The PDK used here is IHP SG13G2 with a modified .lib file: the timing, capacitance and power values were changed, while the .lef, .gds and wire RC files are unchanged. All results below are for the modified .lib, and differ from what the original PDK gives.

### config.mk
export PLATFORM = ihp-sg13g2
export DESIGN_NAME = serial_lane_scheduler_flat
export DESIGN_NICKNAME = d
export VERILOG_FILES = /design/src/rtl/serial_lane_scheduler_pkg.sv /design/src/rtl/serial_lane_scheduler_if.sv /design/src/rtl/serial_lane_scheduler_rr_arbiter.sv /design/src/rtl/serial_lane_scheduler.sv /design/src/flat_wrapper.sv
export SDC_FILE = /design/constraint.sdc
export NUM_CORES = 1
export LEC_CHECK = 0
export BUFFER_PORTS_ARGS = -buffer_cell sg13g2_buf_2
export CORE_AREA = 24 24 87 90
export DETAILED_ROUTE_END_ITERATION = 8
export DIE_AREA = 0 0 111 114
export GPL_TIMING_DRIVEN = 0
export LIB_FILES = /design/modified/sg13g2_stdcell_typ_1p20V_25C.lib
export PLACE_DENSITY = 0.74
export SETUP_SLACK_MARGIN = 0.2
export SLEW_MARGIN = 25
export SYNTH_ARGS = -nofsm -noshare
export SYNTH_HDL_FRONTEND = slang
export SYNTH_HIERARCHICAL = 1
export SYNTH_SLANG_ARGS = --single-unit
### constraint.sdc
create_clock -name clk_4f -period 1.87 [get_ports clk_4f]
set_input_delay 0 -clock clk_4f [delete_from_list [all_inputs] [get_ports clk_4f]]
set_output_delay 0 -clock clk_4f [all_outputs]
set_load 0.005 [all_outputs]
### src/rtl/serial_lane_scheduler_pkg.sv
// Purpose: shared constants and FSM state type for the serial lane scheduler.
// Latency: n/a (types and constants only).
// Backpressure: n/a.
package serial_lane_scheduler_pkg;

    // K28.5 comma byte, sent on the lane whenever no data byte is valid.
    localparam logic [7:0] COM_SYM_DEF = 8'hBC;

    typedef enum logic [1:0] {
        ST_TRAIN = 2'd0,
        ST_IDLE  = 2'd1,
        ST_BURST = 2'd2
    } state_e;

endpackage

### src/rtl/serial_lane_scheduler_if.sv
// Purpose: requester-side handshake and serializer-side output bundle of the lane scheduler.
// Latency: n/a (wiring only).
// Backpressure: in_ready qualifies in_valid per requester; the serializer side has none.
// Ports: in_valid/in_data/in_last/in_ready per requester; data_out/valid_out to the
//        serializer; link_up and grant as status.
interface serial_lane_scheduler_if #(
    parameter int NUM_REQ = 2
) ();
    logic [NUM_REQ-1:0]   in_valid;
    logic [8*NUM_REQ-1:0] in_data;
    logic [NUM_REQ-1:0]   in_last;
    logic [NUM_REQ-1:0]   in_ready;
    logic [7:0]           data_out;
    logic                 valid_out;
    logic                 link_up;
    logic [NUM_REQ-1:0]   grant;

    // master: the requesters plus whoever watches the lane
    modport master (
        output in_valid, in_data, in_last,
        input  in_ready, data_out, valid_out, link_up, grant
    );

    // slave: the scheduler
    modport slave (
        input  in_valid, in_data, in_last,
        output in_ready, data_out, valid_out, link_up, grant
    );
endinterface

### src/rtl/serial_lane_scheduler_rr_arbiter.sv
// Purpose: combinational round-robin pick, first requester at or above the pointer, wrapping.
// Latency: 0 cycles (pure combinational).
// Backpressure: none; the caller decides when the pick is taken.
// Ports: req (request vector), ptr_oh (one-hot search start), gnt (one-hot winner), gnt_vld.
module rr_arbiter #(
    parameter int NUM_REQ = 2
) (
    input  logic [NUM_REQ-1:0] req,
    input  logic [NUM_REQ-1:0] ptr_oh,
    output logic [NUM_REQ-1:0] gnt,
    output logic               gnt_vld
);
    logic [NUM_REQ-1:0] upper_mask;
    logic [NUM_REQ-1:0] masked;
    logic [NUM_REQ-1:0] pick;

    always_comb begin
        // Bits at or above the pointer position; if none of those request,
        // wrap around to the full request vector.
        upper_mask = ~(ptr_oh - NUM_REQ'(1));
        masked     = req & upper_mask;
        pick       = (|masked) ? masked : req;
        // Isolate the lowest set bit.
        gnt        = pick & (~pick + NUM_REQ'(1));
        gnt_vld    = |req;
    end
endmodule

### src/rtl/serial_lane_scheduler.sv
// Purpose: shares one serializer lane among NUM_REQ byte sources after link training.
// Latency: 1 cycle from accepted byte to data_out/valid_out.
// Backpressure: in_ready only for the granted requester in BURST; others must hold.
// Ports: clk_4f byte clock, reset async active-low, bus (requester handshake,
//        serializer data/valid, link_up, registered one-hot grant).
module serial_lane_scheduler
    import serial_lane_scheduler_pkg::*;
#(
    parameter int         NUM_REQ      = 2,
    parameter int         MAX_BURST    = 4,
    parameter int         TRAIN_CYCLES = 4,
    parameter logic [7:0] COM_SYM      = COM_SYM_DEF
) (
    input  logic                  clk_4f,
    input  logic                  reset,
    serial_lane_scheduler_if.slave bus
);
    localparam int BCW = $clog2(MAX_BURST) + 1;
    localparam int TCW = $clog2(TRAIN_CYCLES + 1);

    state_e             state_q, state_d;
    logic [TCW-1:0]     train_cnt_q, train_cnt_d;
    logic [BCW-1:0]     byte_cnt_q, byte_cnt_d;
    logic [NUM_REQ-1:0] grant_q, grant_d;
    logic [NUM_REQ-1:0] ptr_q, ptr_d;       // one-hot search start (last_grant + 1)
    logic [7:0]         data_out_q, data_out_d;
    logic               valid_out_q, valid_out_d;
    logic               link_up_q, link_up_d;

    logic [NUM_REQ-1:0] arb_gnt;
    logic               arb_vld;
    logic [7:0]         sel_data;
    logic               sel_vld;
    logic               sel_last;

    rr_arbiter #(.NUM_REQ(NUM_REQ)) u_arb (
        .req     (bus.in_valid),
        .ptr_oh  (ptr_q),
        .gnt     (arb_gnt),
        .gnt_vld (arb_vld)
    );

    // One-hot OR-mux of the owner's byte; grant_q is zero outside BURST.
    always_comb begin
        sel_data = '0;
        for (int i = 0; i < NUM_REQ; i++) begin
            if (grant_q[i]) begin
                sel_data = sel_data | bus.in_data[8*i +: 8];
            end
        end
        sel_vld  = |(bus.in_valid & grant_q);
        sel_last = |(bus.in_last & grant_q);
    end

    assign bus.in_ready  = (state_q == ST_BURST) ? grant_q : '0;
    assign bus.data_out  = data_out_q;
    assign bus.valid_out = valid_out_q;
    assign bus.link_up   = link_up_q;
    assign bus.grant     = grant_q;

    always_comb begin
        state_d     = state_q;
        train_cnt_d = train_cnt_q;
        byte_cnt_d  = byte_cnt_q;
        grant_d     = grant_q;
        ptr_d       = ptr_q;
        link_up_d   = link_up_q;
        // Lane carries COM unless a byte is transferred this cycle.
        data_out_d  = COM_SYM;
        valid_out_d = 1'b0;

        case (state_q)
            ST_TRAIN: begin
                if (train_cnt_q == TCW'(TRAIN_CYCLES - 1)) begin
                    train_cnt_d = TCW'(TRAIN_CYCLES);
                    link_up_d   = 1'b1;
                    state_d     = ST_IDLE;
                end else begin
                    train_cnt_d = train_cnt_q + TCW'(1);
                end
            end
            ST_IDLE: begin
                if (arb_vld) begin
                    grant_d    = arb_gnt;
                    byte_cnt_d = '0;
                    state_d    = ST_BURST;
                end
            end
            ST_BURST: begin
                if (sel_vld) begin
                    data_out_d  = sel_data;
                    valid_out_d = 1'b1;
                    // in_last and the burst cap coinciding is a single exit.
                    if (sel_last || (byte_cnt_q == BCW'(MAX_BURST - 1))) begin
                        state_d    = ST_IDLE;
                        grant_d    = '0;
                        byte_cnt_d = '0;
                        // Next search starts one past the requester just served.
                        ptr_d      = {grant_q[NUM_REQ-2:0], grant_q[NUM_REQ-1]};
                    end else begin
                        byte_cnt_d = byte_cnt_q + BCW'(1);
                    end
                end
            end
            default: begin
                state_d = ST_TRAIN;
            end
        endcase
    end

    always_ff @(posedge clk_4f or negedge reset) begin
        if (!reset) begin
            state_q     <= ST_TRAIN;
            train_cnt_q <= '0;
            byte_cnt_q  <= '0;
            grant_q     <= '0;
            ptr_q       <= NUM_REQ'(1);     // pointer at requester 0
            data_out_q  <= COM_SYM;
            valid_out_q <= 1'b0;
            link_up_q   <= 1'b0;
        end else begin
            state_q     <= state_d;
            train_cnt_q <= train_cnt_d;
            byte_cnt_q  <= byte_cnt_d;
            grant_q     <= grant_d;
            ptr_q       <= ptr_d;
            data_out_q  <= data_out_d;
            valid_out_q <= valid_out_d;
            link_up_q   <= link_up_d;
        end
    end
endmodule

### src/flat_wrapper.sv
// flat-port wrapper written by rule: the top's interface ports become plain ports
module serial_lane_scheduler_flat import serial_lane_scheduler_pkg::*;
#(
    parameter int         NUM_REQ      = 2,
    parameter int         MAX_BURST    = 4,
    parameter int         TRAIN_CYCLES = 4,
    parameter logic [7:0] COM_SYM      = COM_SYM_DEF
)
  (clk_4f, reset, bus_in_valid, bus_in_data, bus_in_last, bus_in_ready, bus_data_out, bus_valid_out, bus_link_up, bus_grant);
  serial_lane_scheduler_if #(.NUM_REQ(NUM_REQ)) bus_i ();
  input  logic clk_4f;
  input  logic reset;
  input wire logic [$bits(bus_i.in_valid)-1:0] bus_in_valid;
  input wire logic [$bits(bus_i.in_data)-1:0] bus_in_data;
  input wire logic [$bits(bus_i.in_last)-1:0] bus_in_last;
  output wire logic [$bits(bus_i.in_ready)-1:0] bus_in_ready;
  output wire logic [$bits(bus_i.data_out)-1:0] bus_data_out;
  output wire logic [$bits(bus_i.valid_out)-1:0] bus_valid_out;
  output wire logic [$bits(bus_i.link_up)-1:0] bus_link_up;
  output wire logic [$bits(bus_i.grant)-1:0] bus_grant;
  assign bus_i.in_valid = bus_in_valid;
  assign bus_i.in_data = bus_in_data;
  assign bus_i.in_last = bus_in_last;
  assign bus_in_ready = bus_i.in_ready;
  assign bus_data_out = bus_i.data_out;
  assign bus_valid_out = bus_i.valid_out;
  assign bus_link_up = bus_i.link_up;
  assign bus_grant = bus_i.grant;
  serial_lane_scheduler #(.NUM_REQ(NUM_REQ), .MAX_BURST(MAX_BURST), .TRAIN_CYCLES(TRAIN_CYCLES), .COM_SYM(COM_SYM)) u_core (.clk_4f(clk_4f), .reset(reset), .bus(bus_i));
endmodule
### ihp-sg13g2_excerpts/config.mk
# Some lines of ihp-sg13g2/config.mk
# A value set with ?= is a default, which the design's own settings replace.
export DONT_USE_CELLS += \
sg13g2_lgcp_1 \
sg13g2_sighold \
sg13g2_slgcp_1 \
sg13g2_dfrbp_2
export IO_PLACER_V ?= Metal2
export IO_PLACER_H ?= Metal3
export MIN_ROUTING_LAYER    ?= Metal2
export MAX_ROUTING_LAYER    ?= Metal5
### ihp-sg13g2_excerpts/tech.lef
# Some lines of ihp-sg13g2/lef/sg13g2_tech.lef
LAYER Metal2
  TYPE ROUTING ;
  DIRECTION VERTICAL ;
  PITCH 0.48 ;
  WIDTH 0.20 ;
END Metal2
LAYER Metal3
  TYPE ROUTING ;
  DIRECTION HORIZONTAL ;
  PITCH 0.42 ;
  WIDTH 0.20 ;
END Metal3
LAYER Metal4
  TYPE ROUTING ;
  DIRECTION VERTICAL ;
  PITCH 0.48 ;
  WIDTH 0.20 ;
END Metal4
LAYER Metal5
  TYPE ROUTING ;
  DIRECTION HORIZONTAL ;
  PITCH 0.42 ;
  WIDTH 0.20 ;
END Metal5
# Some lines of ihp-sg13g2/lef/sg13g2_stdcell.lef
SITE CoreSite
  CLASS CORE ;
  SIZE 0.48 BY 3.78 ;
END CoreSite
### ihp-sg13g2_excerpts/setRC.tcl
# Some lines of ihp-sg13g2/setRC.tcl
# kohm/um and pF/um, for estimates until the routed wires are extracted.
set_layer_rc -layer Metal2 -resistance 2.53519E-03 -capacitance 1.69121E-04
set_layer_rc -layer Metal3 -resistance 1.54329E-03 -capacitance 1.82832E-04
set_layer_rc -layer Metal4 -resistance 6.31424E-04 -capacitance 1.66454E-04
set_layer_rc -layer Metal5 -resistance 6.84051E-04 -capacitance 8.57431E-05
set_wire_rc -signal -resistance 2.07259E-03 -capacitance 1.73072E-04
set_wire_rc -clock -resistance 2.48603E-03 -capacitance 1.44812E-04
### ihp-sg13g2_excerpts/modified/cells.lib
/* modified .lib (not the original values) */
/* Excerpt of the modified library that the flow read. It holds, for a selection of cell families,
   the type with the most instances after synthesis of the first run. Some cells of the worst setup
   path after layout of the first run are included. Some of that path's arcs have their delay table,
   with only the index points near the path's slews and loads. Where several tables fit an arc's
   edges, the slowest sets its delay; tables that set no delay on this path are left out. The other
   tables are samples, cut to their first index points. Other cells, attributes and tables are
   omitted. */
/* /design/modified/sg13g2_stdcell_typ_1p20V_25C.lib (modified) */
library (sg13g2_stdcell_typ_1p20V_25C) {
  delay_model : table_lookup;
  capacitive_load_unit (1,pf);
  leakage_power_unit : "1pW";
  time_unit : "1ns";
  voltage_unit : "1V";
  nom_voltage : 1.2;
  power_lut_template (POWER_7x7ds1) {
    variable_1 : input_transition_time;
    variable_2 : total_output_net_capacitance;
  }
  lu_table_template (TIMING_DELAY_7x7ds1) {
    variable_1 : input_net_transition;
    variable_2 : total_output_net_capacitance;
  }
  power_lut_template (passive_POWER_7x1ds1) {
    variable_1 : input_transition_time;
  }
  cell (sg13g2_a221oi_1) {
    area : 14.5152;
    pin (Y) {
      direction : "output";
      function : "!((A1*A2)+(B1*B2)+C1)";
      timing () {
        related_pin : "C1";
        timing_sense : negative_unate;
        timing_type : combinational;
        when : "(!A1 * !A2 * B1 * !B2)";
        cell_rise (TIMING_DELAY_7x7ds1) {
          index_1 ("0.0186, 0.0966");
          index_2 ("0.001, 0.0234, 0.039");
          values ( \
            "0.0486683, 0.182308, 0.273358", \
            "0.0713867, 0.208144, 0.299592" \
          );
        }
      }
    }
    pin (A1) {
      direction : "input";
      capacitance : 0.0024919;
    }
    pin (A2) {
      direction : "input";
      capacitance : 0.00252207;
    }
    pin (B1) {
      direction : "input";
      capacitance : 0.00245661;
    }
    pin (B2) {
      direction : "input";
      capacitance : 0.0025373;
    }
    pin (C1) {
      direction : "input";
      capacitance : 0.00239896;
    }
  }
  cell (sg13g2_a22oi_1) {
    area : 10.8486;
    cell_leakage_power : 59.712;
    pin (Y) {
      direction : "output";
      function : "!((A1*A2)+(B1*B2))";
    }
    pin (A1) {
      direction : "input";
      capacitance : 0.00260703;
    }
    pin (A2) {
      direction : "input";
      capacitance : 0.00260038;
    }
    pin (B1) {
      direction : "input";
      capacitance : 0.00255181;
    }
    pin (B2) {
      direction : "input";
      capacitance : 0.00253293;
    }
  }
  cell (sg13g2_and2_1) {
    area : 9.072;
    cell_leakage_power : 86.6943;
    pin (X) {
      direction : "output";
      function : "(A*B)";
      timing () {
        related_pin : "A";
        timing_sense : positive_unate;
        timing_type : combinational;
        cell_rise (TIMING_DELAY_7x7ds1) {
          index_1 ("0.0186, 0.0966, 0.174");
          index_2 ("0.001, 0.0234, 0.039");
          values ( \
            "0.0855238, 0.174256, 0.230633", \
            "0.127048, 0.217036, 0.273315", \
            "0.154298, 0.245352, 0.301922" \
          );
        }
      }
    }
    pin (A) {
      direction : "input";
      capacitance : 0.00231373;
    }
    pin (B) {
      direction : "input";
      capacitance : 0.00230787;
    }
  }
  cell (sg13g2_buf_1) {
    area : 7.2576;
    cell_leakage_power : 59.5712;
    pin (X) {
      direction : "output";
      function : "A";
      timing () {
        related_pin : "A";
        timing_sense : positive_unate;
        timing_type : combinational;
        cell_fall (TIMING_DELAY_7x7ds1) {
          index_1 ("0.0186, 0.0966, 0.174");
          index_2 ("0.001, 0.0234, 0.039");
          values ( \
            "0.0400507, 0.0819972, 0.108508", \
            "0.0649658, 0.108023, 0.134585", \
            "0.08012, 0.124233, 0.150877" \
          );
        }
      }
    }
    pin (A) {
      direction : "input";
      capacitance : 0.00190125;
    }
  }
  cell (sg13g2_buf_2) {
    area : 9.072;
    pin (X) {
      direction : "output";
      function : "A";
      timing () {
        related_pin : "A";
        timing_sense : positive_unate;
        timing_type : combinational;
        cell_fall (TIMING_DELAY_7x7ds1) {
          index_1 ("0.0186, 0.0966, 0.174");
          index_2 ("0.001, 0.0468");
          values ( \
            "0.0463963, 0.0931517", \
            "0.0739698, 0.121713", \
            "0.0920983, 0.141289" \
          );
        }
      }
    }
    pin (A) {
      direction : "input";
      capacitance : 0.00220018;
    }
  }
  cell (sg13g2_dfrbpq_1) {
    area : 48.9888;
    cell_leakage_power : 173.575;
    pin (Q) {
      direction : "output";
      function : "IQ";
      timing () {
        related_pin : "CLK";
        timing_sense : non_unate;
        timing_type : rising_edge;
        cell_rise (TIMING_DELAY_7x7ds1) {
          index_1 ("0.0186, 0.0966");
          index_2 ("0.0234, 0.039, 0.0648");
          values ( \
            "0.170598, 0.203951, 0.259291", \
            "0.199971, 0.233413, 0.288477" \
          );
        }
      }
    }
    pin (CLK) {
      direction : "input";
      capacitance : 0.00213265;
      internal_power () {
        rise_power (passive_POWER_7x1ds1) {
          index_1 ("0.0186, 0.0966, 0.174");
          values ( \
            "0.0190005, 0.0183361, 0.0183815" \
          );
        }
      }
    }
    pin (D) {
      direction : "input";
      capacitance : 0.00109311;
    }
    pin (RESET_B) {
      direction : "input";
      capacitance : 0.00391673;
    }
    ff (IQ,IQN) {
      clear : "RESET_B'";
      clocked_on : "CLK";
      next_state : "D";
    }
  }
  cell (sg13g2_dlygate4sd3_1) {
    area : 16.3296;
    pin (X) {
      direction : "output";
      function : "A";
      timing () {
        related_pin : "A";
        timing_sense : positive_unate;
        timing_type : combinational;
        cell_rise (TIMING_DELAY_7x7ds1) {
          index_1 ("0.0186, 0.0966, 0.174, 0.3294");
          index_2 ("0.001, 0.0234");
          values ( \
            "0.262239, 0.321446", \
            "0.293108, 0.352344", \
            "0.315912, 0.375085", \
            "0.350627, 0.409939" \
          );
        }
      }
    }
    pin (A) {
      direction : "input";
      capacitance : 0.00126147;
    }
  }
  cell (sg13g2_inv_1) {
    area : 5.4432;
    cell_leakage_power : 25.2013;
    pin (Y) {
      direction : "output";
      function : "!(A)";
      timing () {
        related_pin : "A";
        timing_sense : negative_unate;
        timing_type : combinational;
        cell_rise (TIMING_DELAY_7x7ds1) {
          index_1 ("0.0186, 0.0966");
          index_2 ("0.001, 0.0234");
          values ( \
            "0.0296132, 0.122252", \
            "0.0573601, 0.183426" \
          );
        }
      }
      internal_power () {
        related_pin : "A";
        rise_power (POWER_7x7ds1) {
          index_1 ("0.0186, 0.0966, 0.174");
          index_2 ("0.001, 0.0234");
          values ( \
            "0.00285454, 0.00367076", \
            "0.00285369, 0.0032164", \
            "0.00319863, 0.00311168" \
          );
        }
      }
    }
    pin (A) {
      direction : "input";
      capacitance : 0.00272408;
    }
  }
  cell (sg13g2_mux2_1) {
    area : 18.144;
    cell_leakage_power : 83.7553;
    pin (X) {
      direction : "output";
      function : "(!S*A0)+(S*A1)";
      timing () {
        related_pin : "A0";
        timing_sense : positive_unate;
        timing_type : combinational;
        cell_rise (TIMING_DELAY_7x7ds1) {
          index_1 ("0.0186, 0.0966");
          index_2 ("0.001, 0.0234");
          values ( \
            "0.0645429, 0.122237", \
            "0.0935559, 0.151521" \
          );
        }
      }
    }
    pin (A0) {
      direction : "input";
      capacitance : 0.00286397;
    }
    pin (A1) {
      direction : "input";
      capacitance : 0.00297115;
    }
    pin (S) {
      direction : "input";
      capacitance : 0.00520182;
    }
  }
  cell (sg13g2_nand2b_1) {
    area : 9.072;
    pin (Y) {
      direction : "output";
      function : "!(!A_N*B)";
      timing () {
        related_pin : "B";
        timing_sense : negative_unate;
        timing_type : combinational;
        cell_fall (TIMING_DELAY_7x7ds1) {
          index_1 ("0.0966, 0.174, 0.3294");
          index_2 ("0.001, 0.0234");
          values ( \
            "0.085025, 0.233473", \
            "0.104842, 0.276375", \
            "0.13067, 0.34718" \
          );
        }
      }
    }
    pin (A_N) {
      direction : "input";
      capacitance : 0.00253366;
    }
    pin (B) {
      direction : "input";
      capacitance : 0.00341867;
    }
  }
  cell (sg13g2_nand3b_1) {
    area : 12.7008;
    cell_leakage_power : 75.3334;
    pin (Y) {
      direction : "output";
      function : "!(!A_N*B*C)";
    }
    pin (A_N) {
      direction : "input";
      capacitance : 0.00251149;
    }
    pin (B) {
      direction : "input";
      capacitance : 0.00335959;
    }
    pin (C) {
      direction : "input";
      capacitance : 0.00337852;
    }
  }
  cell (sg13g2_nor2_1) {
    area : 7.2576;
    cell_leakage_power : 36.4863;
    pin (Y) {
      direction : "output";
      function : "!(A+B)";
    }
    pin (A) {
      direction : "input";
      capacitance : 0.00294946;
    }
    pin (B) {
      direction : "input";
      capacitance : 0.00283149;
    }
  }
  cell (sg13g2_nor2b_2) {
    area : 12.7008;
    pin (Y) {
      direction : "output";
      function : "!(A+!B_N)";
      timing () {
        related_pin : "B_N";
        timing_sense : positive_unate;
        timing_type : combinational;
        cell_rise (TIMING_DELAY_7x7ds1) {
          index_1 ("0.0186, 0.0966, 0.174");
          index_2 ("0.001, 0.0468");
          values ( \
            "0.0997678, 0.271757", \
            "0.148062, 0.320201", \
            "0.180124, 0.353271" \
          );
        }
      }
    }
    pin (A) {
      direction : "input";
      capacitance : 0.0055015;
    }
    pin (B_N) {
      direction : "input";
      capacitance : 0.00260006;
    }
  }
  cell (sg13g2_o21ai_1) {
    area : 9.072;
    cell_leakage_power : 81.0496;
    pin (Y) {
      direction : "output";
      function : "!((A1+A2)*B1)";
      timing () {
        related_pin : "A1";
        timing_sense : negative_unate;
        timing_type : combinational;
        cell_rise (TIMING_DELAY_7x7ds1) {
          index_1 ("0.0186, 0.0966, 0.174");
          index_2 ("0.001, 0.0234");
          values ( \
            "0.0782046, 0.261644", \
            "0.111558, 0.299557", \
            "0.133244, 0.332005" \
          );
        }
      }
      internal_power () {
        related_pin : "B1";
        rise_power (POWER_7x7ds1) {
          index_1 ("0.0186, 0.0966, 0.174");
          index_2 ("0.001, 0.0234, 0.039");
          values ( \
            "0.00252016, 0.0032844, 0.00327306", \
            "0.00229194, 0.00293317, 0.00299116", \
            "0.00251259, 0.00271791, 0.00292082" \
          );
        }
      }
    }
    pin (A1) {
      direction : "input";
      capacitance : 0.00266352;
    }
    pin (A2) {
      direction : "input";
      capacitance : 0.00263907;
    }
    pin (B1) {
      direction : "input";
      capacitance : 0.00253561;
    }
  }
  cell (sg13g2_or2_1) {
    area : 9.072;
    cell_leakage_power : 85.0223;
    pin (X) {
      direction : "output";
      function : "(A+B)";
      timing () {
        related_pin : "A";
        timing_sense : positive_unate;
        timing_type : combinational;
        cell_rise (TIMING_DELAY_7x7ds1) {
          index_1 ("0.0186, 0.0966, 0.174");
          index_2 ("0.001, 0.0234");
          values ( \
            "0.0501664, 0.108883", \
            "0.0832421, 0.142425", \
            "0.104572, 0.164529" \
          );
        }
      }
    }
    pin (A) {
      direction : "input";
      capacitance : 0.00249344;
    }
    pin (B) {
      direction : "input";
      capacitance : 0.00232009;
    }
  }
  cell (sg13g2_xnor2_1) {
    area : 14.5152;
    cell_leakage_power : 79.8545;
    pin (Y) {
      direction : "output";
      function : "!(A^B)";
      timing () {
        related_pin : "A";
        timing_sense : non_unate;
        timing_type : combinational;
        cell_rise (TIMING_DELAY_7x7ds1) {
          index_1 ("0.0186, 0.0966");
          index_2 ("0.001, 0.0234, 0.039");
          values ( \
            "0.0756106, 0.259117, 0.384122", \
            "0.113894, 0.30383, 0.429342" \
          );
        }
      }
    }
    pin (A) {
      direction : "input";
      capacitance : 0.00612775;
    }
    pin (B) {
      direction : "input";
      capacitance : 0.00554626;
    }
  }
}
(results with the modified .lib)
Yosys cells after proc, flatten, opt, wreduce, memory -nomap -nowiden
Index checks and enable logic that the tools add are counted.

storage, ports and cells
  bits in registers = 22
  latch bits = 0
  memory bits (writable) = 0
  bits in read-only memories = 0
  bits of input ports = 22
  output and inout bits = 14
  logic and storage cells = 61
  memories = 0

cells by class
  $add $sub $neg = 4
  $mul = 0
  div/mod/pow operators = 0
  $lt $le $gt $ge = 0
  equality and inequality tests = 8
  shifts and indexed selects = 0
  muxes and demuxes = 22
  bitwise gates (word level) = 7
  reductions and logical operators = 12

operator list
  cell                 count
  $mux 8               4
  $mux 2               9
  $mux 3               4
  $and 2x2->2          4
  $or 8x8->8           1
  $reduce_and 4->1     2
  $reduce_or 2->1      4
  $add 3x1->3 const B  2
  $eq 3x2->1 const B   2
  $ne 2x1->1 const B   3
  $pmux 2 s3           1
  $pmux 3 s2           1
  $reduce_and 3->1     2
  $not 2->2            2
  $pmux 2 s2           1
  $add 2x1->2 const B  1
  $eq 2x1->1 const B   1
  $eq 2x2->1 const B   1
  $logic_not 2->1      1
  $mux 1               2
  $ne 2x2->1 const B   1
  $reduce_and 2->1     1
  $reduce_bool 2->1    1
  $sub 2x1->2 const B  1
  $logic_or 1x1->1     1

Longest topological paths before layout
Gate-level depths: netlist of the first run.

  word-level depth = 10
  mapped depth = 5
  mapped depth without buffers = 5

By module
The synthesis of the first run kept the hierarchy.

modules (own cells, without submodules)
  module                 instances  cells an instance  area each (sq um)  sequential area each (sq um)
  serial_lane_scheduler  1          90                 1,738.0            1,077.8
  rr_arbiter             1          6                  54.4               0.0

Worst setup path after synthesis of the first run
No wires, ideal clock.

  path kind = register to register
  start = register u_core.state_q[0]
  end = register u_core.byte_cnt_q[0]
  library setup time = 0.103 ns
  arrival time = 0.776 ns
  data required time = 1.767 ns
  setup slack = 0.991 ns
  cell stages (with the launch flop) = 5
  buffers on the path = 0
  period minus slack after synthesis = 0.879 ns
  cells stage by stage = dfrbpq_1 > nand2b_2 > o21ai_1 > nand4_1 > o21ai_1

on the way
  longest elaborated chain between the ends = 3
  elaborated cells between the ends (all ways) = 7
  those cells by class = eq/ne: 4; mux: 1; reduce/logical: 2

RTL lines
  element                                                           line                          RTL
  from (decl)                                                       serial_lane_scheduler.sv:21   state_e state_q, state_d;
  from (signal assigned)                                            serial_lane_scheduler.sv:122  state_q <= state_d;
  $eq 2x2->1 or $eq 2x1->1 (tied branches)                          serial_lane_scheduler.sv:72   case (state_q)
  $ne 2x1->1 (no source line) or $reduce_bool 2->1 (tied branches)  n/a
  $reduce_and 3->1 (no source line)                                 n/a
  to (signal assigned)                                              serial_lane_scheduler.sv:124  byte_cnt_q <= byte_cnt_d;
  to (decl)                                                         serial_lane_scheduler.sv:23   logic [BCW-1:0] byte_cnt_q, byte_cnt_d;

Parallel ways exist; a longest one is shown, timed or not.
A chain may end at the register's enable or synchronous reset.

Worst setup path after layout of the first run
  start = register u_core.state_q[1]
  end = register u_core.data_out_q[3], in the netlist u_core/bus.data_out[3]

on the way
  longest elaborated chain between the ends = 2

RTL lines
  element               line                          RTL
  $eq 2x2->1            serial_lane_scheduler.sv:72
  $mux 8                serial_lane_scheduler.sv:72
  to (signal assigned)  serial_lane_scheduler.sv:127  data_out_q <= data_out_d;
  to (decl)             serial_lane_scheduler.sv:26   logic [7:0] data_out_q, data_out_d;

Every way passes these cells.

Use of the excerpt's cells after synthesis of the first run
cells by type
  cell              count  total area (sq um)
  dfrbpq_1          22     1,077.8
  inv_1             14     76.2
  o21ai_1           8      72.6
  a22oi_1           6      65.1
  and2_1            6      54.4
  a221oi_1          5      72.6
  nor2_1            5      36.3
  nand3b_1          3      38.1
  mux2_1            2      36.3
  xnor2_1           2      29.0
  nand2b_1          2      18.1
  buf_1             2      14.5
  nor2b_2           1      12.7
  buf_2             1      9.1
  or2_1             1      9.1
  other types (10)  16     170.6
  total             96     1,792.4

Worst setup path after layout of the first run, arc by arc
Extracted parasitics: loads include the wires, and delays are computed at the effective capacitance, not at the whole load.

launch
  path kind = register to register
  clock arrival at the launching flip-flop = 0.1433 ns

arcs
  cell           timing arc  edge in and out  wire delay to the input (ns)  input transition (ns)  fanout  output load (pF)  cell delay (ns)
  dfrbpq_1       CLK->Q      rise->rise       0.0000                        0.0501                 6       0.0268            0.1897
  nor2b_2        B_N->Y      rise->rise       0.0001                        0.0882                 4       0.0189            0.2101
  nand2b_1       B->Y        rise->fall       0.0002                        0.1271                 2       0.0079            0.1412
  buf_2          A->X        fall->fall       0.0000                        0.0940                 3       0.0131            0.0856
  buf_1          A->X        fall->fall       0.0001                        0.0259                 8       0.0331            0.1005
  a221oi_1       C1->Y       fall->rise       0.0008                        0.0821                 1       0.0066            0.1011
  dlygate4sd3_1  A->X        rise->rise       0.0001                        0.1195                 1       0.0026            0.3040

end of the path
  arrival time = 1.2769 ns
  data required time = 1.9182 ns
  setup slack = 0.6413 ns

(results with the modified .lib)
==> impl_metrics.sql, run 1 <==
INSERT INTO impl_metrics (metric_group, metric, value, unit) VALUES
('outcome', 'run_status', 'complete, no violations', ''),
('worst_setup_path', 'cpLargestDelayFamily', 'buffers and inverters', ''),
('layout', 'nNetsFinal', '177', ''),
('global_routing', 'first_global_vias', '923', ''),
('worst_setup_path', 'cp-end-kind', 'register', ''),
('synthesis', 'seq_area_frac_synth', '0.601', ''),
('clock_tree', 'tritoncts', 'built', ''),
('min_path', 'min-delay-start', 'bus_in_data[14]', ''),
('floorplan', 'die_w', '111', 'um'),
('routing', 'per_cell_via_count_in_the_routed_design', '5.80', ''),
('clock_tree', 'cts_max_path_buffers', '2', ''),
('sta', 'max_freq', '814', 'MHz'),
('global_routing', 'grt_busiest_layer', 'Metal2', ''),
('synthesis', 'post_synth_inst_count', '96', ''),
('worst_setup_path', 'worst-path-stages', '6', ''),
('clock_tree', 'ctsHoldBuffers', '10', ''),
('sta', 'fanout_violations', '0', ''),
('routing', 'drt_drc_violations_left', '0', ''),
('floorplan', 'initial_core_util', '0.471', ''),
('synthesis', 'yosys.area.top_type_share', '0.601', ''),
('sta', 'period_minus_slack', '1.23', 'ns'),
('layout', 'most-common-layout-cells', 'sg13g2_buf_2, sg13g2_dfrbpq_1, sg13g2_inv_1', ''),
('min_path', 'timing.hold.worst_path_depth', '3', ''),
('clock_tree', 'cts_repair_resize_count', '0', ''),
('worst_setup_path', 'critical_path.startpoint_type', 'register', ''),
('clock_tree', 'worst_setup_hold_path_clk_slew', '0.05', 'ns'),
('layout', 'drive_above_1_share', '0.290', ''),
('worst_setup_path', 'critPathSlowestCell', 'sg13g2_dlygate4sd3_1', ''),
('job', 'maxcap_violations', '0', ''),
('routing', 'postRouteWirelength', '3.95', 'mm'),
('worst_setup_path', 'startpoint_of_the_lowest_slack_register_to_register_path', 'u_core/state_q[1]$_DFFE_PN0P_', ''),
('worst_setup_path', 'timing.critical_path.cells', 'nor2b_2, nand2b_1, buf_2, buf_1, a221oi_1, dlygate4sd3_1', ''),
('sta', 'timing.final.hold_violations', '0', ''),
('floorplan', 'tap_cells', '0', ''),
('clock_tree', 'cts.htree.levels', '2', ''),
('global_routing', 'globalRoutemetal3Util', '0.0796', ''),
('floorplan', 'chipHeight', '114', 'um'),
('worst_setup_path', 'crit_arrival', '1.28', 'ns'),
('sta', 'final-max-slew-violation-count', '0', ''),
('global_routing', 'initial_antenna_violation_count', '0', ''),
('power', 'powerDensity', '941', 'nW/um2'),
('routing', 'drt_first_pass_iters', '4', ''),
('sta', 'timing.clock.skew', '0.00941', 'ns'),
('min_path', 'hold_end', 'u_core/bus.data_out[6]$_DFF_PN0_', ''),
('routing', 'vias', '899', ''),
('global_routing', 'globalRoute.totalOverflow', '0', ''),
('worst_setup_path', 'timing.reg2reg.setup_slack', '0.64', 'ns'),
('synthesis', 'synth-warning-count', '5', ''),
('sta', 'timing.final.crit_share', '0.657', ''),
('worst_setup_path', 'worst_r2r_endpoint', 'u_core/bus.data_out[3]$_DFF_PN1_', ''),
('layout', 'final_core_util', '0.628', ''),
('worst_setup_path', 'cp_data_required_time', '1.92', 'ns'),
('placed_design', 'post-place-cells', '138', ''),
('synthesis', 'synthesis.area_per_instance', '18.7', 'um2'),
('floorplan', 'boundaryPins', '36', ''),
('global_routing', 'grt_use_metal2', '0.110', ''),
('routing', 'routedWlPerCell', '25.5', 'um'),
('min_path', 'min-delay-path-class', 'primary input to register', ''),
('synthesis', 'ys_seq_elements', '22', ''),
('clock_tree', 'cts_num_sinks', '22', ''),
('layout', 'non_filler_instances', '155', ''),
('global_routing', 'pin_count_of_the_biggest_net_entering_global_routing', '9', ''),
('synthesis', 'synth_cell_type_count', '25', ''),
('layout', 'nFillCells', '178', ''),
('floorplan', 'core_region_area', '3800', 'um2'),
('global_routing', 'global_route.usage.metal4', '0', ''),
('sta', 'worst_pin_slew', '0.279', 'ns'),
('sta', 'finalSetupViolations', '0', ''),
('synthesis', 'synthTopCellsByArea', 'sg13g2_dfrbpq_1, sg13g2_inv_1, sg13g2_a221oi_1, sg13g2_o21ai_1, sg13g2_a22oi_1', ''),
('sta', 'slew-limit-headroom', '0.889', ''),
('global_routing', 'wire_length_of_the_first_global_routing_pass', '6.16', 'mm');
-- flip-flops by register name, indices dropped and copies added, names as in the netlist --
signal                count
u_core/bus.grant          2
u_core/bus.valid_out      1
u_core/train_cnt_q        3
u_core/ptr_q              2
u_core/state_q            2
u_core/bus.data_out       8
u_core/byte_cnt_q         3
u_core/bus.link_up        1
-- power by group --
group          internal (mW)  switching [mW]  total (mW)
Combinational          0.335           0.181       0.516
Clock                  0.122          0.0870       0.209
Sequential              1.45          0.0727        1.52
-- final cells by class --
| type | count | area (um2) | share of cell area |
|---|---|---|---|
| Sequential cell | 22 | 1080 | 0.451 |
| Multi-Input combinational cell | 57 | 615 | 0.258 |
| Inverter | 14 | 76.2 | 0.0319 |
| Timing Repair Buffer | 52 | 532 | 0.223 |
| Clock buffer | 7 | 63.5 | 0.0266 |
| Buffer | 3 | 23.6 | 0.00988 |
-- routing by layer --
layer,wire length (um),vias to the layer above,part of all wire
Metal2,1900,415,0.48
Metal3,1990,18,0.51
Metal5,0,-,0
Metal1,-,466,-
Metal4,49,0,0.012
-- Yosys cell counts --
cell             instances
sg13g2_dfrbpq_1         22
sg13g2_inv_1            14
sg13g2_o21ai_1           8
sg13g2_a22oi_1           6
sg13g2_and2_1            6
sg13g2_a221oi_1          5
sg13g2_nor2_1            5
sg13g2_a21o_1            4
sg13g2_nand3b_1          3
sg13g2_a21oi_1           2
sg13g2_buf_1             2
sg13g2_mux2_1            2
sg13g2_nand2_1           2
sg13g2_nand2b_1          2
sg13g2_nor2b_1           2
sg13g2_xnor2_1           2
sg13g2_buf_2             1
sg13g2_nand2b_2          1
sg13g2_nand3_1           1
sg13g2_nand4_1           1
sg13g2_nor2b_2           1
sg13g2_nor3_1            1
sg13g2_nor4_1            1
sg13g2_or2_1             1
sg13g2_xor2_1            1
-- stage by stage --
| stage | total power [mW] | instance area (um2) | hold slack, ns | setup slack, ns |
|---|---|---|---|---|
| after floorplan | 1.82 | 1790 | 0.0592 | 0.991 |
| after global placement | 1.97 | 2110 | 0.108 | 0.906 |
| after detailed placement | 2.00 | 2160 | 0.108 | 0.766 |
| after CTS | 2.25 | 2390 | 0.0144 | 0.687 |
| after global routing | 2.33 | 2390 | 0.0158 | 0.538 |
| final | 2.25 | 2390 | 0.0251 | 0.641 |
-- worst max-delay path by stage --
stage / endpoint / startpoint / slack (ns)
2_1_floorplan: u_core/byte_cnt_q[0]$_DFFE_PN0P_ / u_core/state_q[0]$_DFFE_PN0P_ / 0.99
3_3_place_gp: u_core/byte_cnt_q[0]$_DFFE_PN0P_ / u_core/state_q[0]$_DFFE_PN0P_ / 0.91
3_5_place_dp: u_core/byte_cnt_q[1]$_DFFE_PN0P_ / u_core/state_q[1]$_DFFE_PN0P_ / 0.77
4_1_cts: u_core/bus.data_out[3]$_DFF_PN1_ / u_core/state_q[1]$_DFFE_PN0P_ / 0.69
5_1_grt: u_core/bus.data_out[3]$_DFF_PN1_ / u_core/state_q[1]$_DFFE_PN0P_ / 0.54
6_report: u_core/bus.data_out[3]$_DFF_PN1_ / u_core/state_q[1]$_DFFE_PN0P_ / 0.64
-- cell families (layout without fill, tap and decap cells) --
logic type                Yosys count  after routing  synth area share
xor gates and xnor gates            3              3            0.0243
and+or+nand+nor                    27             27             0.143
buffers and inverters              17             76            0.0557
AOI/OAI and AO/OA                  25             25             0.156
DFF                                22             22             0.601
muxes                               2              2            0.0202
-- tightest hold or removal path: cells and delay by family --
| kind | cells | cell delay (ns) |
|---|---|---|
| AND/OR/NAND/NOR | 1 | 0.04 |
| buffers and inverters | 1 | 0.04 |
| AO/OA/AOI/OAI | 1 | 0.05 |
No activity file was read; power rests on OpenSTA's default activity.
==> run 2, diff against run 1 <==
==> constraint.sdc (replaced) <==
create_clock -name clk_4f -period 1.2 [get_ports clk_4f]
set_input_delay 0 -clock clk_4f [delete_from_list [all_inputs] [get_ports clk_4f]]
set_output_delay 0 -clock clk_4f [all_outputs]
set_load 0.005 [all_outputs]
(results with the modified .lib)
==> run 2 against run 1 <==
  * Setup slack worse by 0.39 ns
  * Die area unchanged
  * Count of clock-buffer cells in the layout unchanged
  * Non-clock buffer count up 6
  * Clock skew up 0.0017 ns
  * Wire length up 4.0%
  * Fmax up 30%
  * Critical path depth unchanged
  * Global-route usage up 0.17 points
  * Worst hold slack better by 0.0016 ns
  * Highest routed layer unchanged
==> impl_metrics.sql, run 2 (synthesized netlist as in run 1, its figures left out) <==
INSERT INTO impl_metrics (metric_group, metric, value, unit) VALUES
('sta', 'tns', '0', 'ns'),
('layout', 'synthToLayoutAreaGrowth', '36.6', '%'),
('layout', 'largest_register_ffs', '8', ''),
('routing', 'per_cell_via_count_in_the_routed_design', '5.75', ''),
('clock_tree', 'cts_max_path_buffers', '2', ''),
('worst_setup_path', 'worst-path-stages', '6', ''),
('layout', 'antenna_cells_inserted', '0', ''),
('routing', 'drt_drc_violations_left', '0', ''),
('worst_setup_path', 'cp_data_required_time', '1.26', 'ns'),
('routing', 'metal4_wirelength', '82', 'um'),
('sta', 'timing.final.hold_violations', '0', ''),
('power', 'power.share.clock', '0.091', ''),
('placed_design', 'routabilityCongestion', '0.574', ''),
('layout', 'regArea', '1080', 'um2'),
('routing', 'routedWlPerCell', '25.5', 'um'),
('routing', 'metal3_wirelength', '2.03', 'mm'),
('power', 'switching_power_total', '0.551', 'mW'),
('global_routing', 'wire_length_of_the_first_global_routing_pass', '6.36', 'mm'),
('worst_setup_path', 'cpLargestDelayFamily', 'simple AND/OR/NAND/NOR gates', ''),
('power', 'power.share.switching', '0.156', ''),
('sta', 'max_freq', '1060', 'MHz'),
('clock_tree', 'worst_setup_hold_path_clk_slew', '0.05', 'ns'),
('clock_tree', 'cts_num_sinks', '22', ''),
('power', 'vdd_ir_drop_max', '9.02', 'mV'),
('sta', 'finalSetupViolations', '0', ''),
('clock_tree', 'cts.htree.levels', '2', ''),
('worst_setup_path', 'cpPeakStageDelay', '0.19', 'ns'),
('floorplan', 'boundaryPins', '36', ''),
('power', 'power_leakage', '42.5', 'nW'),
('routing', 'postRouteWirelength', '4.10', 'mm'),
('layout', 'area_used_by_multi_input_combinational_logic', '630', 'um2'),
('global_routing', 'first_global_vias', '927', ''),
('layout', 'nNetsFinal', '183', ''),
('placed_design', 'place.detailed.hpwl', '3.02', 'mm'),
('routing', 'dr.first_iter.drc_count', '83', ''),
('power', 'powerDensity', '1440', 'nW/um2'),
('sta', 'slew-limit-headroom', '0.916', ''),
('floorplan', 'tap_cells', '0', ''),
('clock_tree', 'tritoncts', 'built', ''),
('layout', 'drive_above_1_share', '0.304', ''),
('layout', 'most_common_cell_after_layout_fill_and_taps_aside', 'sg13g2_buf_2', ''),
('layout', 'non_filler_instances', '161', ''),
('routing', 'vias', '925', ''),
('worst_setup_path', 'timing.critical_path.buf_inv', '2', ''),
('worst_setup_path', 'critical_path.startpoint_type', 'register', ''),
('clock_tree', 'tritoncts.num_buffers', '5', ''),
('power', 'report.power.total', '3.53', 'mW'),
('sta', 'period_minus_slack', '0.947', 'ns'),
('power', 'comb_power_share', '0.238', ''),
('sta', 'fanout_violations', '0', ''),
('worst_setup_path', 'critPathSlowestCell', 'sg13g2_nor4_2', ''),
('worst_setup_path', 'critPathKind', 'register to register', ''),
('worst_setup_path', 'worstRegToRegCells', '6', ''),
('sta', 'timing.final.crit_share', '0.789', ''),
('worst_setup_path', 'timing.critical_path.cells', 'nor2b_2, buf_1, buf_1, nand2_2, nor4_2, a21o_1', ''),
('placed_design', 'post-place-cells', '138', ''),
('placed_design', 'standard_cell_area_after_detailed_placement', '2160', 'um2'),
('power', 'internal_power', '2.98', 'mW'),
('routing', 'metal2_length', '1.99', 'mm'),
('clock_tree', 'clock_tree.root_cell', 'sg13g2_buf_2', ''),
('sta', 'rsz0062_at_grt', 'no', ''),
('outcome', 'run_status', 'complete, no violations', ''),
('sta', 'timing.clock.skew', '0.0111', 'ns'),
('power', 'p_seq_frac', '0.671', ''),
('floorplan', 'chipHeight', '114', 'um'),
('job', 'maxcap_violations', '0', ''),
('floorplan', 'rows', '16', ''),
('layout', 'finish.instance_area', '2450', 'um2'),
('floorplan', 'initial_core_util', '0.471', ''),
('worst_setup_path', 'cp-end-kind', 'register', ''),
('routing', 'drt_first_pass_iters', '4', ''),
('global_routing', 'track_usage', '0.0481', ''),
('placed_design', 'place.port_buffers', '35', ''),
('worst_setup_path', 'critical-path-top-cell-by-count', 'sg13g2_buf_1', ''),
('floorplan', 'core_region_area', '3800', 'um2'),
('floorplan', 'die_area', '12700', 'um2'),
('worst_setup_path', 'crit_arrival', '1.00', 'ns'),
('min_path', 'min-delay-path-class', 'primary input to register', ''),
('sta', 'final-max-slew-violation-count', '0', ''),
('layout', 'nFillCells', '175', ''),
('routing', 'antenna_violating_nets_post_route', '0', ''),
('floorplan', 'die_w', '111', 'um'),
('layout', 'most-common-layout-cells', 'sg13g2_buf_2, sg13g2_dfrbpq_1, sg13g2_buf_1, sg13g2_inv_1, sg13g2_dlygate4sd3_1', ''),
('min_path', 'timing.hold.worst_path_depth', '3', ''),
('clock_tree', 'insertion_delay', '0.14', 'ns'),
('global_routing', 'initial_antenna_violation_count', '0', ''),
('worst_setup_path', 'crit_fanout', '4', ''),
('global_routing', 'pin_count_of_the_biggest_net_entering_global_routing', '9', ''),
('global_routing', 'globalRoute.totalOverflow', '0', ''),
('sta', 'worst_pin_slew', '0.210', 'ns');
-- run 2: power groups by stage --
| stage | Combinational, mW | Clock (mW) | Sequential [mW] |
|---|---|---|---|
| floorplan | 0.475 | 0 | 2.37 |
| global placement | 0.687 | 0 | 2.38 |
| detailed placement | 0.725 | 0 | 2.39 |
| CTS | 0.788 | 0.331 | 2.37 |
| global route | 0.911 | 0.358 | 2.39 |
| finish | 0.839 | 0.322 | 2.37 |
-- run 2: final cells by class --
cell class / count / share of cell area
buffer: 3 / 0.00963
multi-input combinational: 57 / 0.257
sequential: 22 / 0.441
timing repair buffer: 58 / 0.236
inverter: 14 / 0.0311
clock buffer: 7 / 0.0259
-- run 2: worst paths after layout --
kind / startpoint / endpoint / slack (ns)
min in group asynchronous: reset / u_core/byte_cnt_q[1]$_DFFE_PN0P_ / 0.07
min reg2reg: u_core/byte_cnt_q[2]$_DFFE_PN0P_ / u_core/byte_cnt_q[2]$_DFFE_PN0P_ / 0.24
min: bus_in_data[14] / u_core/bus.data_out[6]$_DFF_PN0_ / 0.03
max in group asynchronous: reset / u_core/bus.data_out[1]$_DFF_PN0_ / 0.94
max reg2reg: u_core/state_q[1]$_DFFE_PN0P_ / u_core/byte_cnt_q[1]$_DFFE_PN0P_ / 0.25
max: u_core/state_q[1]$_DFFE_PN0P_ / u_core/byte_cnt_q[1]$_DFFE_PN0P_ / 0.25
-- run 2: tightest hold or removal path, stage by stage --
cell,delay (ns)
sg13g2_buf_2,0.04
sg13g2_a22oi_1,0.05
sg13g2_nor2_1,0.04
-- run 2: stage by stage --
stage | hold slack (ns) | setup WS, ns | util
floorplan | 0.0592 | 0.321 | -
global placement | 0.108 | 0.236 | 0.555
detailed placement | 0.108 | 0.0959 | 0.568
CTS | 0.0144 | 0.184 | 0.635
global route | 0.0202 | 0.212 | 0.644
finish | 0.0267 | 0.253 | 0.644
-- run 2: layer usage --
metal,GRT usage,vias up,share of wire
Metal5,0,-,0
Metal4,0,0,0.020
Metal3,0.0810,21,0.49
Metal2,0.116,427,0.49
Metal1,-,477,-
-- run 2: repair_timing --
| item | 4_1_cts | 5_1_grt |
|---|---|---|
| cloned | 0 | 0 |
| hold buffers | 10 | 0 |
| pin swaps | 1 | 1 |
| endpoints found under the setup margin | 2 | 6 |
| setup buffers | 2 | 4 |
| endpoints found under the hold margin | 5 | 0 |
| resized for setup | 1 | 3 |
==> run 3, diff against run 2 <==
==> constraint.sdc (replaced) <==
create_clock -name clk_4f -period 1 [get_ports clk_4f]
set_input_delay 0 -clock clk_4f [delete_from_list [all_inputs] [get_ports clk_4f]]
set_output_delay 0 -clock clk_4f [all_outputs]
set_load 0.005 [all_outputs]
(results with the modified .lib)
==> run 3 against run 2 <==
  * Sequential cell count unchanged
  * Count of clock-buffer cells in the layout did not move
  * Global-route usage increased by 0.58 points
  * Sequential power rose by 21%
  * Fmax rose by 5.5%
  * Final area up 7.6%
  * Register-to-register slack worse by 0.15 ns
  * Die area is the same
  * Power grew 30%
  * Via count up 9.0%
==> impl_metrics.sql, run 3 (synthesized netlist as in run 1, its figures left out) <==
INSERT INTO impl_metrics (metric_group, metric, value, unit) VALUES
('placed_design', 'post-place-cells', '137', ''),
('power', 'power_leakage', '38.8', 'nW'),
('sta', 'timing.final.crit_share', '0.897', ''),
('power', 'report.power.total', '4.58', 'mW'),
('floorplan', 'core_region_area', '3800', 'um2'),
('routing', 'per_cell_via_count_in_the_routed_design', '5.60', ''),
('min_path', 'min-delay-path-class', 'primary input to register', ''),
('layout', 'most_common_cell_after_layout_fill_and_taps_aside', 'sg13g2_buf_2', ''),
('layout', 'non_filler_instances', '180', ''),
('sta', 'timing.hold.ws', '0.0203', 'ns'),
('clock_tree', 'worst_setup_hold_path_clk_slew', '0.05', 'ns'),
('worst_setup_path', 'worstSetupStartpoint', 'u_core/state_q[1]$_DFFE_PN0P_', ''),
('placed_design', 'standard_cell_area_after_detailed_placement', '2170', 'um2'),
('power', 'vdd_ir_drop_max', '11.2', 'mV'),
('floorplan', 'chipHeight', '114', 'um'),
('clock_tree', 'cts.htree.levels', '2', ''),
('worst_setup_path', 'startpoint_of_the_lowest_slack_register_to_register_path', 'u_core/state_q[1]$_DFFE_PN0P_', ''),
('sta', 'max_freq', '1110', 'MHz'),
('placed_design', 'place.port_buffers', '35', ''),
('global_routing', 'track_usage', '0.0539', ''),
('layout', 'largest_register_ffs', '8', ''),
('sta', 'timing.final.hold_violations', '0', ''),
('sta', 'slew-limit-headroom', '0.927', ''),
('worst_setup_path', 'crit_fanout', '4', ''),
('global_routing', 'initial_antenna_violation_count', '0', ''),
('sta', 'layout_setup_ws', '0.103', 'ns'),
('clock_tree', 'cts_num_sinks', '22', ''),
('global_routing', 'wire_length_of_the_first_global_routing_pass', '7.05', 'mm'),
('sta', 'rsz0062_at_grt', 'yes', ''),
('sta', 'final-max-slew-violation-count', '0', ''),
('floorplan', 'tap_cells', '0', ''),
('floorplan', 'die_w', '111', 'um'),
('sta', 'timing.clock.skew', '0.00614', 'ns'),
('routing', 'dr.first_iter.drc_count', '108', ''),
('routing', 'vias', '1008', ''),
('clock_tree', 'insertion_delay', '0.15', 'ns'),
('worst_setup_path', 'crit_path_end', 'u_core/state_q[1]$_DFFE_PN0P_', ''),
('power', 'powerDensity', '1740', 'nW/um2'),
('worst_setup_path', 'worstRegToRegCells', '11', ''),
('layout', 'finish.instance_area', '2630', 'um2'),
('sta', 'fanout_violations', '0', ''),
('routing', 'postRouteWirelength', '4.65', 'mm'),
('routing', 'drt_first_pass_iters', '4', ''),
('floorplan', 'boundaryPins', '36', ''),
('layout', 'nFillCells', '172', ''),
('global_routing', 'pin_count_of_the_biggest_net_entering_global_routing', '9', ''),
('worst_setup_path', 'worst_r2r_endpoint', 'u_core/state_q[1]$_DFFE_PN0P_', ''),
('routing', 'antenna_violating_nets_post_route', '0', ''),
('placed_design', 'pre_cts_slack', '-0.0249', 'ns'),
('routing', 'routedWlPerCell', '25.8', 'um'),
('layout', 'nNetsFinal', '202', ''),
('floorplan', 'die_area', '12700', 'um2'),
('worst_setup_path', 'cp-end-kind', 'register', ''),
('floorplan', 'rows', '16', ''),
('clock_tree', 'tritoncts', 'built', ''),
('worst_setup_path', 'cp_data_required_time', '1.05', 'ns'),
('clock_tree', 'cts_max_path_buffers', '2', ''),
('sta', 'finalSetupViolations', '0', ''),
('placed_design', 'place.detailed.hpwl', '3.03', 'mm'),
('worst_setup_path', 'critical_path.startpoint_type', 'register', ''),
('layout', 'most-common-layout-cells', 'sg13g2_buf_2, sg13g2_buf_1, sg13g2_dfrbpq_1', ''),
('placed_design', 'routabilityCongestion', '0.563', ''),
('global_routing', 'globalRoute.totalOverflow', '0', ''),
('floorplan', 'initial_core_util', '0.471', ''),
('job', 'maxcap_violations', '0', ''),
('clock_tree', 'clock_tree.root_cell', 'sg13g2_buf_2', ''),
('routing', 'drt_drc_violations_left', '0', ''),
('layout', 'final_core_util', '0.693', ''),
('sta', 'tns', '0', 'ns'),
('global_routing', 'first_global_vias', '1005', ''),
('worst_setup_path', 'crit_arrival', '0.95', 'ns'),
('layout', 'synthToLayoutAreaGrowth', '47.0', '%'),
('layout', 'antenna_cells_inserted', '0', ''),
('clock_tree', 'tritoncts.num_buffers', '5', ''),
('worst_setup_path', 'critPathKind', 'register to register', ''),
('sta', 'worst_pin_slew', '0.183', 'ns'),
('layout', 'drive_above_1_share', '0.328', ''),
('worst_setup_path', 'timing.reg2reg.setup_slack', '0.10', 'ns'),
('sta', 'period_minus_slack', '0.897', 'ns'),
('outcome', 'run_status', 'complete, no violations', '');
-- run 3: layout make-up --
cell class                      count  area (um2)  area share
Clock buffer                        7        63.5      0.0241
Inverter                           14        76.2      0.0289
Multi-Input combinational cell     57         630       0.239
Timing Repair Buffer               77         757       0.287
Buffer                              3        23.6     0.00895
Sequential cell                    22        1090       0.412
-- run 3: repair_timing --
action                     CTS  global route
hold endpoints to repair     5             0
hold buffers                10             0
gates cloned                 0             0
setup buffers               22             4
setup endpoints to repair   15            16
resized for setup            9             2
pin swaps                    8             0
-- run 3: worst max-delay path, cell delays in order (launching register included) --
cell and delay [ns]:
sg13g2_dfrbpq_2 0.15, sg13g2_buf_8 0.06, sg13g2_nand3b_1 0.15, sg13g2_buf_1 0.08, sg13g2_buf_1 0.05, sg13g2_buf_1 0.05, sg13g2_buf_1 0.04, sg13g2_buf_1 0.04
sg13g2_buf_1 0.05, sg13g2_buf_1 0.04, sg13g2_buf_1 0.05, sg13g2_o21ai_1 0.03
-- run 3: worst min-delay path by stage --
stage	startpoint	end	slack [ns]	cells past startpoint
after floorplan	bus_in_data[2]	u_core/bus.data_out[2]$_DFF_PN1_	0.06	1
after global placement	bus_in_data[15]	u_core/bus.data_out[7]$_DFF_PN1_	0.10	2
after detailed placement	bus_in_data[2]	u_core/bus.data_out[2]$_DFF_PN1_	0.11	2
after CTS	bus_in_data[9]	u_core/bus.data_out[1]$_DFF_PN0_	0.01	3
after global routing	bus_in_data[9]	u_core/bus.data_out[1]$_DFF_PN0_	0.008	3
final	bus_in_data[9]	u_core/bus.data_out[1]$_DFF_PN0_	0.02	3
-- run 3: routing by layer --
layer   global-route usage  vias to the layer above  routed length (um)
Metal1                   -                      512                   -
Metal2               0.145                      470                2520
Metal3              0.0781                       26                2010
Metal4             0.00193                        0                 124
Metal5                   0                        -                   0
-- run 3: power breakdown --
part	internal [mW]	total, mW	switching (mW)
registers	2.73	2.86	0.128
logic	0.880	1.32	0.441
clock network	0.229	0.402	0.172
total	3.84	4.58	0.741
